--- src/rtl/usb_pkg.sv ---
// Shared types and constants for the full-speed USB receiver.
`timescale 1ns/1ps
package usb_pkg;

  // Encoded as {dp, dn} so the synchroniser output maps directly.
  typedef enum logic [1:0] {
    LS_SE0 = 2'b00,
    LS_K   = 2'b01,
    LS_J   = 2'b10,
    LS_SE1 = 2'b11
  } line_t;

  typedef enum logic [1:0] {
    S_IDLE,
    S_SYNC,
    S_DATA,
    S_ABORT
  } rx_state_t;

  localparam int BIT_PERIOD          = 4;
  localparam int STUFF_LIMIT_DEFAULT = 6;

endpackage

--- src/rtl/usb_line_sync.sv ---
// Two-flop synchroniser for D+/D- and line-state decode.
`timescale 1ns/1ps
module usb_line_sync
  import usb_pkg::*;
(
  input  logic  i_clk,
  input  logic  i_rst,
  input  logic  i_dp,
  input  logic  i_dn,
  output line_t o_line
);

  logic [1:0] r_meta;
  logic [1:0] r_sync;

  // Reset to J so an idle bus produces no phantom transition.
  always_ff @(posedge i_clk) begin
    if (i_rst) begin
      r_meta <= 2'b10;
      r_sync <= 2'b10;
    end else begin
      r_meta <= {i_dp, i_dn};
      r_sync <= r_meta;
    end
  end

  assign o_line = line_t'(r_sync);

endmodule

--- src/rtl/usb_fs_rx.sv ---
// Full-speed USB receiver: phase recovery, NRZI decode,
// unstuffing, byte assembly and EOP/error detection.
`timescale 1ns/1ps
module usb_fs_rx
  import usb_pkg::*;
#(
  parameter int STUFF_LIMIT = STUFF_LIMIT_DEFAULT
) (
  input  logic       clk48,
  input  logic       rst,
  input  logic       dp,
  input  logic       dn,
  output logic       rx_active,
  output logic [7:0] rx_data,
  output logic       rx_valid,
  output logic       rx_eop,
  output logic       rx_err
);

  localparam int PW = $clog2(BIT_PERIOD);
  localparam int OW = $clog2(STUFF_LIMIT + 1);

  line_t w_line;

  usb_line_sync u_sync (
    .i_clk  (clk48),
    .i_rst  (rst),
    .i_dp   (dp),
    .i_dn   (dn),
    .o_line (w_line)
  );

  rx_state_t     r_state, w_state;
  line_t         r_line_prev;
  logic [PW-1:0] r_phase, w_phase;
  logic          r_prev_j, w_prev_j;
  logic [2:0]    r_zeros, w_zeros;
  logic [OW-1:0] r_ones, w_ones;
  logic [2:0]    r_bits, w_bits;
  logic [7:0]    r_shift, w_shift;
  logic [1:0]    r_se0, w_se0;
  logic          r_jseen, w_jseen;
  logic [7:0]    r_data, w_data;
  logic          r_valid, w_valid;
  logic          r_eop, w_eop;
  logic          r_err, w_err;
  logic          w_jk, w_trans, w_sample, w_dbit;

  assign w_jk = (w_line == LS_J) || (w_line == LS_K);
  assign w_trans = w_jk && (w_line != r_line_prev) &&
                   ((r_line_prev == LS_J) || (r_line_prev == LS_K));
  // A sample never lands on the transition cycle itself.
  assign w_sample = (r_phase == PW'(1)) && !w_trans;
  assign w_dbit = ((w_line == LS_J) == r_prev_j);

  always_ff @(posedge clk48) begin
    if (rst) begin
      r_state     <= S_IDLE;
      r_line_prev <= LS_J;
      r_phase     <= '0;
      r_prev_j    <= 1'b1;
      r_zeros     <= '0;
      r_ones      <= '0;
      r_bits      <= '0;
      r_shift     <= '0;
      r_se0       <= '0;
      r_jseen     <= 1'b0;
      r_data      <= '0;
      r_valid     <= 1'b0;
      r_eop       <= 1'b0;
      r_err       <= 1'b0;
    end else begin
      r_state     <= w_state;
      r_line_prev <= w_line;
      r_phase     <= w_phase;
      r_prev_j    <= w_prev_j;
      r_zeros     <= w_zeros;
      r_ones      <= w_ones;
      r_bits      <= w_bits;
      r_shift     <= w_shift;
      r_se0       <= w_se0;
      r_jseen     <= w_jseen;
      r_data      <= w_data;
      r_valid     <= w_valid;
      r_eop       <= w_eop;
      r_err       <= w_err;
    end
  end

  always_comb begin
    w_state  = r_state;
    w_phase  = w_trans ? '0 : r_phase + 1'b1;
    w_prev_j = r_prev_j;
    w_zeros  = r_zeros;
    w_ones   = r_ones;
    w_bits   = r_bits;
    w_shift  = r_shift;
    w_se0    = r_se0;
    w_jseen  = r_jseen;
    w_data   = r_data;
    w_valid  = 1'b0;
    w_eop    = 1'b0;
    w_err    = 1'b0;
    if (w_sample) begin
      if (w_jk) w_prev_j = (w_line == LS_J);
      if (r_state != S_ABORT) w_jseen = 1'b0;
      unique case (r_state)
        S_IDLE: begin
          if (w_line == LS_K) begin
            w_state = S_SYNC;
            w_zeros = '0;
          end
        end
        S_SYNC: begin
          if (w_line == LS_SE1) begin
            w_state = S_ABORT;
            w_err   = 1'b1;
          end else if (w_line == LS_SE0) begin
            w_state = S_IDLE;
          end else if (!w_dbit) begin
            if (r_zeros != 3'd5) w_zeros = r_zeros + 1'b1;
          end else if (r_zeros == 3'd5) begin
            w_state = S_DATA;
            w_ones  = '0;
            w_bits  = '0;
            w_se0   = '0;
          end else begin
            w_state = S_IDLE;
          end
        end
        S_DATA: begin
          if (w_line == LS_SE1) begin
            w_state = S_ABORT;
            w_err   = 1'b1;
          end else if (w_line == LS_SE0) begin
            if (r_se0 != 2'd2) w_se0 = r_se0 + 1'b1;
          end else if (r_se0 != 2'd0) begin
            if ((r_se0 == 2'd2) && (w_line == LS_J)) begin
              w_state = S_IDLE;
              w_eop   = 1'b1;
              w_err   = (r_bits != 3'd0);
            end else begin
              w_state = S_ABORT;
              w_err   = 1'b1;
            end
          end else if (r_ones == OW'(STUFF_LIMIT)) begin
            w_ones = '0;
            if (w_dbit) begin
              w_state = S_ABORT;
              w_err   = 1'b1;
            end
          end else begin
            w_shift = {w_dbit, r_shift[7:1]};
            w_bits  = r_bits + 1'b1;
            w_ones  = w_dbit ? r_ones + 1'b1 : '0;
            if (r_bits == 3'd7) begin
              w_data  = {w_dbit, r_shift[7:1]};
              w_valid = 1'b1;
            end
          end
        end
        S_ABORT: begin
          if (w_line == LS_J) begin
            if (r_jseen) w_state = S_IDLE;
            w_jseen = 1'b1;
          end else begin
            w_jseen = 1'b0;
          end
        end
      endcase
    end
  end

  assign rx_active = (r_state == S_DATA);
  assign rx_data   = r_data;
  assign rx_valid  = r_valid;
  assign rx_eop    = r_eop;
  assign rx_err    = r_err;

endmodule

--- config.mk ---
export PLATFORM = ihp-sg13g2
export DESIGN_NAME = usb_fs_rx
export DESIGN_NICKNAME = d
export VERILOG_FILES = /design/src/rtl/usb_pkg.sv /design/src/rtl/usb_line_sync.sv /design/src/rtl/usb_fs_rx.sv
export SDC_FILE = /design/constraint.sdc
export NUM_CORES = 1
export LEC_CHECK = 0
export ABC_AREA = 1
export BUFFER_PORTS_ARGS = -buffer_cell sg13g2_buf_1
export CAP_MARGIN = 5
export CORE_MARGIN = 20
export CORE_UTILIZATION = 59
export CTS_CLUSTER_SIZE = 5
export DETAILED_ROUTE_END_ITERATION = 6
export HOLD_SLACK_MARGIN = 0.02
export PLACE_DENSITY = 0.93
export SLEW_MARGIN = 10
export SYNTH_ARGS = -nofsm -noshare
export SYNTH_HDL_FRONTEND = slang
export SYNTH_SLANG_ARGS = --single-unit
--- constraint.sdc ---
create_clock -name clk48 -period 1.5 [get_ports clk48]
set_clock_uncertainty 0.1 [all_clocks]
set_input_delay 0.225 -clock clk48 [delete_from_list [all_inputs] [get_ports clk48]]
set_output_delay 0.225 -clock clk48 [all_outputs]
set_load 0.01 [all_outputs]
# ---- Word-level counts from Yosys, hierarchy flattened
# Index checks and enable logic that the tools add are counted.
dict set report totals {
  regBits 42
  out_inout_bits 12
}
dict set report classes {
  n_addsub 5
  n_eq_ne 37
  n_mux 56
  bitwise_logic 6
  reduce_logical 27
}
# cell n
set op_table {}
lappend op_table {{3-bit two-way mux} 18}
lappend op_table {{2-bit two-way mux} 20}
lappend op_table {{2-bit inequality test (second input constant)} 15}
lappend op_table {{3-bit one-hot mux with 2 select lines} 3}
lappend op_table {{9-bit AND reduction} 2}
lappend op_table {{7-bit AND reduction} 2}
lappend op_table {{2-bit equality test (second input constant)} 6}
lappend op_table {{1-bit two-way mux} 12}
lappend op_table {{10-bit AND reduction} 1}
lappend op_table {{3-bit by 1-bit adder with 3-bit output (second input constant)} 3}
lappend op_table {{3-bit equality test (second input constant)} 3}
lappend op_table {{2-bit by 1-bit equality test with 1-bit output (second input constant)} 4}
lappend op_table {{4-bit by 1-bit inequality test with 1-bit output (second input constant)} 2}
lappend op_table {{2-bit one-hot mux with 4 select lines} 1}
lappend op_table {{8-bit AND reduction} 1}
lappend op_table {{2-bit nonzero test} 4}
lappend op_table {{7-bit OR reduction} 1}
lappend op_table {{3-bit inequality test (second input constant)} 2}
lappend op_table {{1-bit NOT} 6}
lappend op_table {{6-bit AND reduction} 1}
lappend op_table {{6-bit OR reduction} 1}
lappend op_table {{2-bit by 1-bit adder with 2-bit output (second input constant)} 2}
lappend op_table {{1-bit logical AND} 4}
lappend op_table {{2-bit zero test} 2}
lappend op_table {{11 further kinds} 15}

# ---- Longest topological paths before layout
# Gate-level depths: netlist of run 1.
dict set report depth {
  depth_word 8
  depth_mapped 12
  ltp_nobuf 12
}

# ---- Cells and area by module
# A second synthesis of run 1 with hierarchy kept.
dict set report hier_totals {
  cells_unflattened 278
  area_unflattened_um2 3953.5
}
# mod n_inst cells_each area_per_inst_um2
set modules_own_cells {}
lappend modules_own_cells {usb_fs_rx 1 264 3666.9}
lappend modules_own_cells {usb_line_sync 1 14 286.7}

# ---- Least setup slack after synthesis of run 1
# No wires, ideal clock.
dict set report synth_path {
  kind {register -> register}
  start {register u_sync.r_sync[1], in the netlist u_sync.o_line[1]}
  end {register r_bits[0]}
  arrival_ns 0.961
  required_time_ns 1.282
  slack_ns 0.321
  stages_incl_launch_ff 10
  path_buffers 0
  synth_period_minus_slack_ns 1.179
  path_cell_list {dfrbpq_1 nor2_2 nand2_2 nand3_1 nor2_2 nand2_2 nor2_2 nand2_1 nand2_1 nor2_1}
}
dict set report synth_via {
  elab_chain_len 7
  word_cells_on_any_way 17
  cone_classes {eq/ne (10); reduce/logical (7)}
}
# item line
set synth_lines {}
lappend synth_lines {{start, declared} usb_line_sync.sv:14} ;# logic [1:0] r_sync;
lappend synth_lines {{start signal, assigned} usb_line_sync.sv:23} ;# r_sync <= r_meta;
lappend synth_lines {{2-bit equality test / 2-bit by 1-bit equality test with 1-bit output (equally long branches)} {usb_fs_rx.sv:49, usb_fs_rx.sv:54}}
lappend synth_lines {{1-bit logical OR} usb_fs_rx.sv:49} ;# assign w_jk = (w_line == LS_J) || (w_line == LS_K);
lappend synth_lines {{1-bit logical AND (2 in series)} usb_fs_rx.sv:50} ;# assign w_trans = w_jk && (w_line != r_line_prev) &&
lappend synth_lines {{1-bit zero test} usb_fs_rx.sv:53} ;# assign w_sample = (r_phase == PW'(1)) && !w_trans;
lappend synth_lines {{1-bit logical AND} usb_fs_rx.sv:53}
lappend synth_lines {{10-bit AND reduction (no source line) *} n/a}
lappend synth_lines {{end signal, assigned} usb_fs_rx.sv:79} ;# r_bits <= w_bits;
lappend synth_lines {{end, declared} usb_fs_rx.sv:39} ;# logic [2:0] r_bits, w_bits;
# Mark *: on every way between the ends. The rest lies on a longest branch, timed or not.
# A chain may end at the register's enable or synchronous reset.

# ---- Final worst setup path of run 1
dict set report layout_path {
  start {register u_sync.r_sync[0], in the netlist u_sync.o_line[0]}
  end {register r_bits[2]}
}
# The elaborated chain is that of the path after synthesis.

==> flow_summary.json, run 1 <==
{
  "die_h_um": 121.3,
  "grt-ovfl-total": 0,
  "setup_viol": 0,
  "finalNetCount": 350,
  "dieArea_um2": 14720,
  "syn-cell-area_um2": 3901,
  "maxCapViolCount": 0,
  "dp.cells": 334,
  "clock_latency_ps": 230,
  "ios": 16,
  "multi_input_area_um2": 1682,
  "path_max_fanout": 5,
  "syn_to_final_growth_pct": 16.19,
  "cts_buffers": 9,
  "hpwl_um": 4962,
  "diodes": 0,
  "drt_iter0_drc": 76,
  "finalCritPeriodShare_pct": 93.55,
  "wire_per_inst_um": 18.54,
  "syn_area_per_cell_um2": 14.29,
  "endpoint_kind": "flip-flop",
  "die_w_um": 121.3,
  "clk_path_buf_depth": 2,
  "viasPerCell": 5.271,
  "cts_sinks": 41,
  "maxSlewViolCount": 0,
  "path_class": "flip-flop to flip-flop",
  "cp_data_arrival_time_ps": 1410,
  "leakage_nw": 115.0,
  "report.final.hold_viol_count": 0,
  "relSlewSlack_pct": 88.42,
  "drc": 0,
  "grt_util_all_layers_pct": 6.682,
  "clk_pin_slew_ps": 40,
  "cts_tree": "done",
  "tightest_slew_ps": 290.3,
  "n_tap_cell": 0,
  "nFillCells": 303,
  "antenna_left": 0,
  "worst_hold_path_type": "input port to flip-flop",
  "placed_area_um2": 4345,
  "core_region_area_um2": 6133,
  "synth_cell_types": 24,
  "critPathRequiredTime_ps": 1500,
  "cts_hold_buffers": 0,
  "drive_gt1_share_pct": 10.54,
  "finalSetupTns_ps": 0,
  "grt_max_degree": 9,
  "power_mw": 2.064,
  "htreeDepth": 3,
  "firstDrtPassIters": 4,
  "final_cell_area_um2": 4532,
  "netlist_instances": 273,
  "vdd_drop_max_mv": 3.175,
  "vias": 1850,
  "period_minus_slack_ps": 1403,
  "grt_pass1_wl_um": 10910,
  "start_util_pct": 63.61,
  "power_density_nw_per_um2": 455.4,
  "outcome": "complete, no violations",
  "drv_fanout": 0,
  "cp-start-kind": "flip-flop",
  "r2r_slack_ps": 100,
  "cts-root-buf": "buf_4",
  "regArea_um2": 2010,
  "io_buffer_count": 15,
  "first_global_vias": 1888,
  "gp_congestion": 0.4760,
  "fin_cells": 351,
  "synth-seq-cells": 41,
  "ys_seq_area_share_pct": 51.49,
  "synth_warnings": 1,
  "num_rows": 20,
  "max_freq_ghz": 0.7126,
  "wl_um": 6506,
  "antenna_found_initial": 0
}
[placed cells by master, fill, tap and decap left out]
cell       n
nor2b_2    1
dfrbpq_1  40
buf_2      2
nor3_2     1
buf_4      9
inv_2      5
buf_1     26
nand2b_1   7
nand3b_1   1
nor4_1     1
nand3_1   16
a22oi_1    1
nor2_2     9
inv_1     27
nor2b_1    6
xnor2_1    1
a21oi_1   25
tiehi     41
xor2_1     1
nor3_1    12
nand2_2    7
inv_4      2
nor2_1    46
nand2_1   51
dfrbpq_2   1
a21o_1     1
o21ai_1   11
[synthesized netlist by cell type]
master / number / area share (%)
xor2_1: 1 / 0.37
a22oi_1: 1 / 0.28
buf_1: 6 / 1.1
inv_1: 20 / 2.8
nor4_1: 1 / 0.28
nor2b_2: 1 / 0.33
o21ai_1: 11 / 2.6
nand3_1: 16 / 3.7
nor2_2: 8 / 2.2
a21oi_1: 25 / 5.8
nand2b_1: 7 / 1.6
nand2_1: 52 / 9.7
nor3_2: 1 / 0.42
nand2_2: 6 / 1.7
nor2b_1: 6 / 1.4
nor3_1: 12 / 2.8
nand3b_1: 1 / 0.33
tiehi: 1 / 0.19
a21o_1: 1 / 0.33
nor2_1: 47 / 8.7
xnor2_1: 1 / 0.37
inv_4: 2 / 0.56
dfrbpq_1: 41 / 51
inv_2: 5 / 0.93
[power breakdown]
part | switching [mW] | internal (mW)
logic | 0.0626 | 0.0245
registers | 0.00739 | 1.48
clock network | 0.255 | 0.234
[worst paths after layout]
kind                      endpoint             start  depth (start not counted)
setup / recovery         r_bits[2]  u_sync.o_line[0]                          8
hold / removal    u_sync.r_meta[0]                dn                          2
setup reg to reg         r_bits[2]  u_sync.o_line[0]                          8
hold reg to reg   u_sync.o_line[0]  u_sync.r_meta[0]                          1
[flip-flops by register name (all words and copies together), names as in the netlist]
name           flops
r_zeros            3
r_state            2
rx_data            8
rx_valid           1
r_bits             3
r_jseen            1
r_ones             3
u_sync.r_meta      2
rx_err             1
r_se0              2
u_sync.o_line      2
r_line_prev        2
r_phase            2
r_shift            7
r_prev_j           1
rx_eop             1
[logic make-up (layout without fill, tap and decap cells)]
| kind of cell | count (synthesis) | after routing | synth area share (%) |
|---|---|---|---|
| and+or+nand+nor | 158 | 158 | 33.21 |
| AOI/OAI and AO/OA | 38 | 38 | 8.976 |
| DFF | 41 | 41 | 51.49 |
| xor gates and xnor gates | 2 | 2 | 0.7442 |
| buffers and inverters | 33 | 71 | 5.395 |
| other | 1 | 41 | 0.1860 |
[critical path, stage by stage, from the launching register on]
cell      delay (ps)
dfrbpq_1         270
nor2_2            80
nand2_2           50
nand3_1          260
nor2_2           170
nand2_2          100
nor2_2           110
a21oi_1           80
nor2_1            70
[through the flow]
step | setup WS, ps | utilization (%) | hold WS, ps
floorplan | 320.8 | - | 143.5
finish | 96.69 | 73.91 | 37.02
global route | -0.2823 | 73.91 | 20.20
CTS | 56.13 | 73.61 | 29.80
global placement | 144.4 | 70.86 | 149.8
detailed placement | 72.09 | 70.86 | 153.8
[what timing repair did]
action | in CTS | in global routing
setup endpoints to repair | 0 | 8
gates resized for setup | 0 | 4
setup buffers | 0 | 1
hold endpoints to repair | 0 | 0
[final cells by class]
cell class                 instances  area share [%]
clock buffer                       9           2.882
clock inverter                     7          0.8407
inverter                          27           3.683
multi-input combinational        198           37.11
sequential                        41           44.36
tie                               41           6.565
timing repair buffer              28           4.564
[per-layer routing]
metal	wire (um)	track usage [%]	vias to the layer above
Metal1	-	-	1016
Metal2	3550	17.15	793
Metal5	0	0	-
Metal4	164	0	0
Metal3	2791	10.39	41
(Power assumes the default switching activity.)
==> run 2, diff against run 1 <==
- CORE_ASPECT_RATIO: not set -> 0.75
- GPL_TIMING_DRIVEN: not set -> 1
==> run 2 against run 1 <==
Global-route usage is 0.40 points lower. Worst setup slack gained 15 ps. Power down 0.22%. Critical path depth increased by 2. First-iteration DRC count rose by 46%. Critical path type unchanged. Largest power group unchanged.
==> flow_summary.json, run 2 (synthesized netlist as in run 1, its figures left out) <==
{
  "outcome": "complete, no violations",
  "p_int_mw": 1.741,
  "grt_util_all_layers_pct": 6.284,
  "drv_fanout": 0,
  "path_cells": "nor2_2 > nand2_2 > nand2_1 > nor2_2 > nand2_2 > nor2_2 > nand2_2 > inv_2 > nor2_1 > nor3_1",
  "cts_tree": "done",
  "power_density_nw_per_um2": 452.8,
  "first_global_vias": 1903,
  "relSlewSlack_pct": 91.83,
  "clk_pin_slew_ps": 40,
  "worst_hold_slack_ps": 47.96,
  "n_tap_cell": 0,
  "hold_depth": 2,
  "maxCapViolCount": 0,
  "maxSlewViolCount": 0,
  "clock_latency_ps": 230,
  "hold_end": "u_sync.r_meta[1]",
  "htreeDepth": 3,
  "switching_share_pct": 15.44,
  "hpwl_um": 4797,
  "wl_metal4_um": 317,
  "firstDrtPassIters": 4,
  "setup_viol": 0,
  "die_w_um": 133.9,
  "finalCritPeriodShare_pct": 92.54,
  "viasPerCell": 5.341,
  "max_stage_delay_ps": 260,
  "period_minus_slack_ps": 1388,
  "drt_iter0_drc": 111,
  "cp.depth": 10,
  "core_region_area_um2": 6015,
  "seqPwrFrac_pct": 72.3,
  "antenna_found_initial": 0,
  "start_util_pct": 64.86,
  "die_h_um": 110.4,
  "pwr-share-clk_pct": 23.4,
  "metal3_length_um": 3002,
  "path_max_fanout": 8,
  "drive_gt1_share_pct": 9.943,
  "worst_path_max_delay_cell": "dfrbpq_1",
  "leakage_nw": 111.8,
  "tightest_slew_ps": 204.9,
  "io_buffer_count": 15,
  "max_freq_ghz": 0.7204,
  "wire_per_inst_um": 17.88,
  "antenna_left": 0,
  "finalSetupTns_ps": 0,
  "cts_buffers": 9,
  "clk_path_buf_depth": 2,
  "hold_path.startpoint": "dp",
  "drc": 0,
  "cts_sinks": 41,
  "grt_max_degree": 9,
  "cp_data_arrival_time_ps": 1370,
  "vdd_drop_max_mv": 3.371,
  "cp-start-kind": "flip-flop",
  "grt-ovfl-total": 0,
  "crit_buf_inv": 1,
  "crit_start": "u_sync.o_line[0]",
  "p_comb_share_pct": 4.3,
  "ios": 16,
  "num_rows": 17,
  "reg2reg_from": "u_sync.o_line[0]",
  "worst_hold_path_type": "input port to flip-flop",
  "diodes": 0,
  "critPathRequiredTime_ps": 1480,
  "path_class": "flip-flop to flip-flop",
  "metal2_length_um": 2959,
  "final_core_util_pct": 75.63,
  "final_common_cell": "nand2_1",
  "power_mw": 2.059,
  "finalNetCount": 351,
  "dieArea_um2": 14780,
  "switching_power_mw": 0.3181,
  "wl_um": 6292,
  "layout_common_cells": "nand2_1 (51), nor2_1 (47), tiehi (41)",
  "r2r_end": "rx_data[6]",
  "cp_top_family": "simple AND/OR/NAND/NOR gates",
  "grt_pass1_wl_um": 10530,
  "vias": 1880,
  "report.final.hold_viol_count": 0,
  "cts-root-buf": "buf_4",
  "largest_reg_flops": 8,
  "syn_to_final_growth_pct": 16.60,
  "endpoint_kind": "flip-flop",
  "r2r_slack_ps": 110,
  "gp_congestion": 0.4697,
  "reg2regPathDepth": 10
}
-- run 2: changes by cell type in the layout (fill, tap and decap cells not counted) --
| cell | previous run | this run |
|---|---|---|
| buf_4 | 9 | 10 |
| buf_2 | 2 | 0 |
| nor2_1 | 46 | 47 |
| dlygate4sd3_1 | 0 | 1 |
| buf_1 | 26 | 27 |
| nor2_2 | 9 | 8 |
-- run 2: worst max path at each step --
stage	to	slack (ps)
detailed placement	r_bits[2]	60
floorplan	r_bits[0]	320
global route	rx_data[6]	-2
finish	rx_data[6]	110
CTS	r_ones[2]	10
global placement	r_bits[2]	130
-- run 2: cell type report --
class                      count  area [um^2]
fill                         275         1466
multi-input combinational    198         1678
clock inverter                 7        38.10
clock buffer                   9        130.6
sequential                    41         2010
tie                           41        297.6
timing repair buffer          29        226.8
inverter                      27        166.9
-- run 2: layer usage --
metal   up-vias  global-route usage (%)  part of all wire [%]
Metal5        -                       0                  0.19
Metal2      798                   14.61                    47
Metal4        4                       0                   5.0
Metal1     1013                       -                     -
Metal3       65                   10.93                    48
-- run 2: worst reg2reg max path, stage delays in order (launching register included) --
cell and delay [ps]:
dfrbpq_1 260, nor2_2 90, nand2_2 50, nand2_1 70, nor2_2 80, nand2_2 90
nor2_2 100, nand2_2 150, inv_2 90, nor2_1 40, nor3_1 120
-- run 2: timing repair --
item,in CTS,in global routing
endpoints found under the hold margin,0,1
setup buffers,0,3
gates resized for setup,0,2
endpoints found under the setup margin,0,16
hold buffers,0,1
-- run 2: stage by stage --
step | instance area (um^2) | cells | worst slack (ps)
floorplan | 4191 | 313 | 320.8
CTS | 4498 | 348 | 13.31
global placement | 4329 | 332 | 130.0
detailed placement | 4329 | 332 | 60.62
finish | 4549 | 352 | 111.9
global route | 4549 | 352 | -1.735
-- run 2: power by group through the flow --
stage	logic, mW	clock network, mW	registers (mW)
detailed placement	0.0792	0	1.51
finish	0.0889	0.483	1.49
CTS	0.0799	0.497	1.49
global route	0.100	0.534	1.49
global placement	0.0780	0	1.51
floorplan	0.0621	0	1.50
==> run 3, diff against run 2 <==
- CORE_UTILIZATION: 59 -> 30
- PLACE_DENSITY: 0.93 -> 0.58
==> run 3 against run 2 <==
Maximum frequency up 3.6%. Combinational power shrank 2%. Highest routed layer is now Metal4. Wire length increased by 4.5%. Power increased by 0.60%. Sequential share of layout area barely moved. Final cell count up 0.28%.
==> flow_summary.json, run 3 (synthesized netlist as in run 1, its figures left out) <==
{
  "outcome": "complete, no violations",
  "first_global_vias": 1927,
  "syn_to_final_growth_pct": 16.51,
  "htreeDepth": 3,
  "grt_util_all_layers_pct": 3.942,
  "path_max_fanout": 8,
  "cp_data_arrival_time_ps": 1350,
  "largest_reg_flops": 8,
  "die_h_um": 138.8,
  "final_common_cell": "nand2_1",
  "grt-ovfl-total": 0,
  "wire_per_inst_um": 18.62,
  "path_cells": "xor2_1 > nand2_2 > nor2_2 > buf_1 > inv_1 > o21ai_1 > a21oi_1",
  "gp_congestion": 0.4662,
  "grt_pass1_wl_um": 10610,
  "ios": 16,
  "cts-root-buf": "buf_4",
  "start_util_pct": 31.50,
  "crit_buf_inv": 2,
  "hpwl_um": 5191,
  "tightest_slew_ps": 223.9,
  "vias": 1804,
  "antenna_left": 0,
  "nFillCells": 842,
  "grt_max_degree": 9,
  "finalSetupTns_ps": 0,
  "n_tap_cell": 0,
  "cts_sinks": 41,
  "max_freq_ghz": 0.7466,
  "relSlewSlack_pct": 91.07,
  "diodes": 0,
  "io_buffer_count": 15,
  "drt_iter0_drc": 60,
  "wl_um": 6574,
  "core_region_area_um2": 12380,
  "layout_common_cells": "nand2_1 (52), nor2_1 (47), tiehi (41)",
  "critPathRequiredTime_ps": 1510,
  "vdd_drop_max_mv": 6.037,
  "drive_gt1_share_pct": 9.348,
  "worst_path_max_delay_cell": "dfrbpq_1",
  "report.final.hold_viol_count": 0,
  "endpoint_kind": "flip-flop",
  "die_w_um": 171.7,
  "clk_pin_slew_ps": 50,
  "power_density_nw_per_um2": 455.8,
  "num_rows": 25,
  "period_minus_slack_ps": 1339,
  "firstDrtPassIters": 4,
  "dieArea_um2": 23820,
  "path_class": "flip-flop to flip-flop",
  "rsz0062_at_grt": "no",
  "drv_fanout": 0,
  "cts_buffers": 9,
  "drc": 0,
  "clk_path_buf_depth": 2,
  "final_core_util_pct": 36.70,
  "leakage_nw": 494.9,
  "cp-start-kind": "flip-flop",
  "cp_top_family": "buffers and inverters",
  "clock_latency_ps": 230,
  "worst_hold_path_type": "input port to flip-flop",
  "viasPerCell": 5.110,
  "cts_tree": "done",
  "maxSlewViolCount": 0,
  "finalNetCount": 352,
  "setup_viol": 0,
  "maxCapViolCount": 0,
  "finalCritPeriodShare_pct": 89.30,
  "max_stage_delay_ps": 260,
  "antenna_found_initial": 0
}
run 3: cell count changes in the layout (fill, tap and decap cells not counted), sizes merged:
cell  change
buf       +1
run 3: stage by stage:
step / hold WS (ps) / cell area, um^2 / worst slack, ps / total power, mW / cells
finish: 40.08 / 4545 / 160.6 / 2.072 / 353
CTS: 26.86 / 4543 / 96.46 / 2.094 / 353
global placement: 149.6 / 4358 / 139.3 / 1.588 / 336
detailed placement: 152.6 / 4358 / 119.8 / 1.590 / 336
global route: 29.20 / 4545 / 42.36 / 2.138 / 353
floorplan: 143.5 / 4191 / 320.8 / 1.566 / 313
run 3: worst paths after layout:
kind	startpoint	end	slack, ps	cells after the start
worst min register to register	u_sync.r_meta[0]	u_sync.o_line[0]	160	1
worst min-delay path	dp	u_sync.r_meta[1]	40	2
worst max-delay path	u_sync.o_line[0]	r_shift[3]	160	7
worst max register to register	u_sync.o_line[0]	r_shift[3]	160	7
run 3: final cells by class:
cell class              count  area, um^2  share of cell area, %
multi-input cells         198        1675                  36.85
flip-flops and latches     41        2010                  44.23
clock buffers               9       130.6                  2.874
tie cells                  41       297.6                  6.547
inverters                  27       166.9                  3.673
clock inverters             7       38.10                 0.8383
repair buffers             30       226.8                  4.990
run 3: layer usage:
| layer | routed length [um] | up-vias | global-route usage (%) |
|---|---|---|---|
| Metal1 | - | 1023 | - |
| Metal2 | 3161 | 763 | 8.486 |
| Metal3 | 3348 | 18 | 7.356 |
| Metal4 | 64 | 0 | 0 |
| Metal5 | 0 | - | 0 |
run 3: where the power goes:
part	switching, mW	internal [mW]
Sequential	0.00722	1.48
Clock	0.263	0.234
Combinational	0.0614	0.0256
Total	0.331	1.74
run 3: repair_timing:
| item | 4_1_cts | 5_1_grt |
|---|---|---|
| endpoints found under the setup margin | 0 | 4 |
| hold endpoints to repair | 1 | 0 |
| setup buffers | 0 | 0 |
| resized for setup | 0 | 1 |
| hold buffers | 1 | 0 |
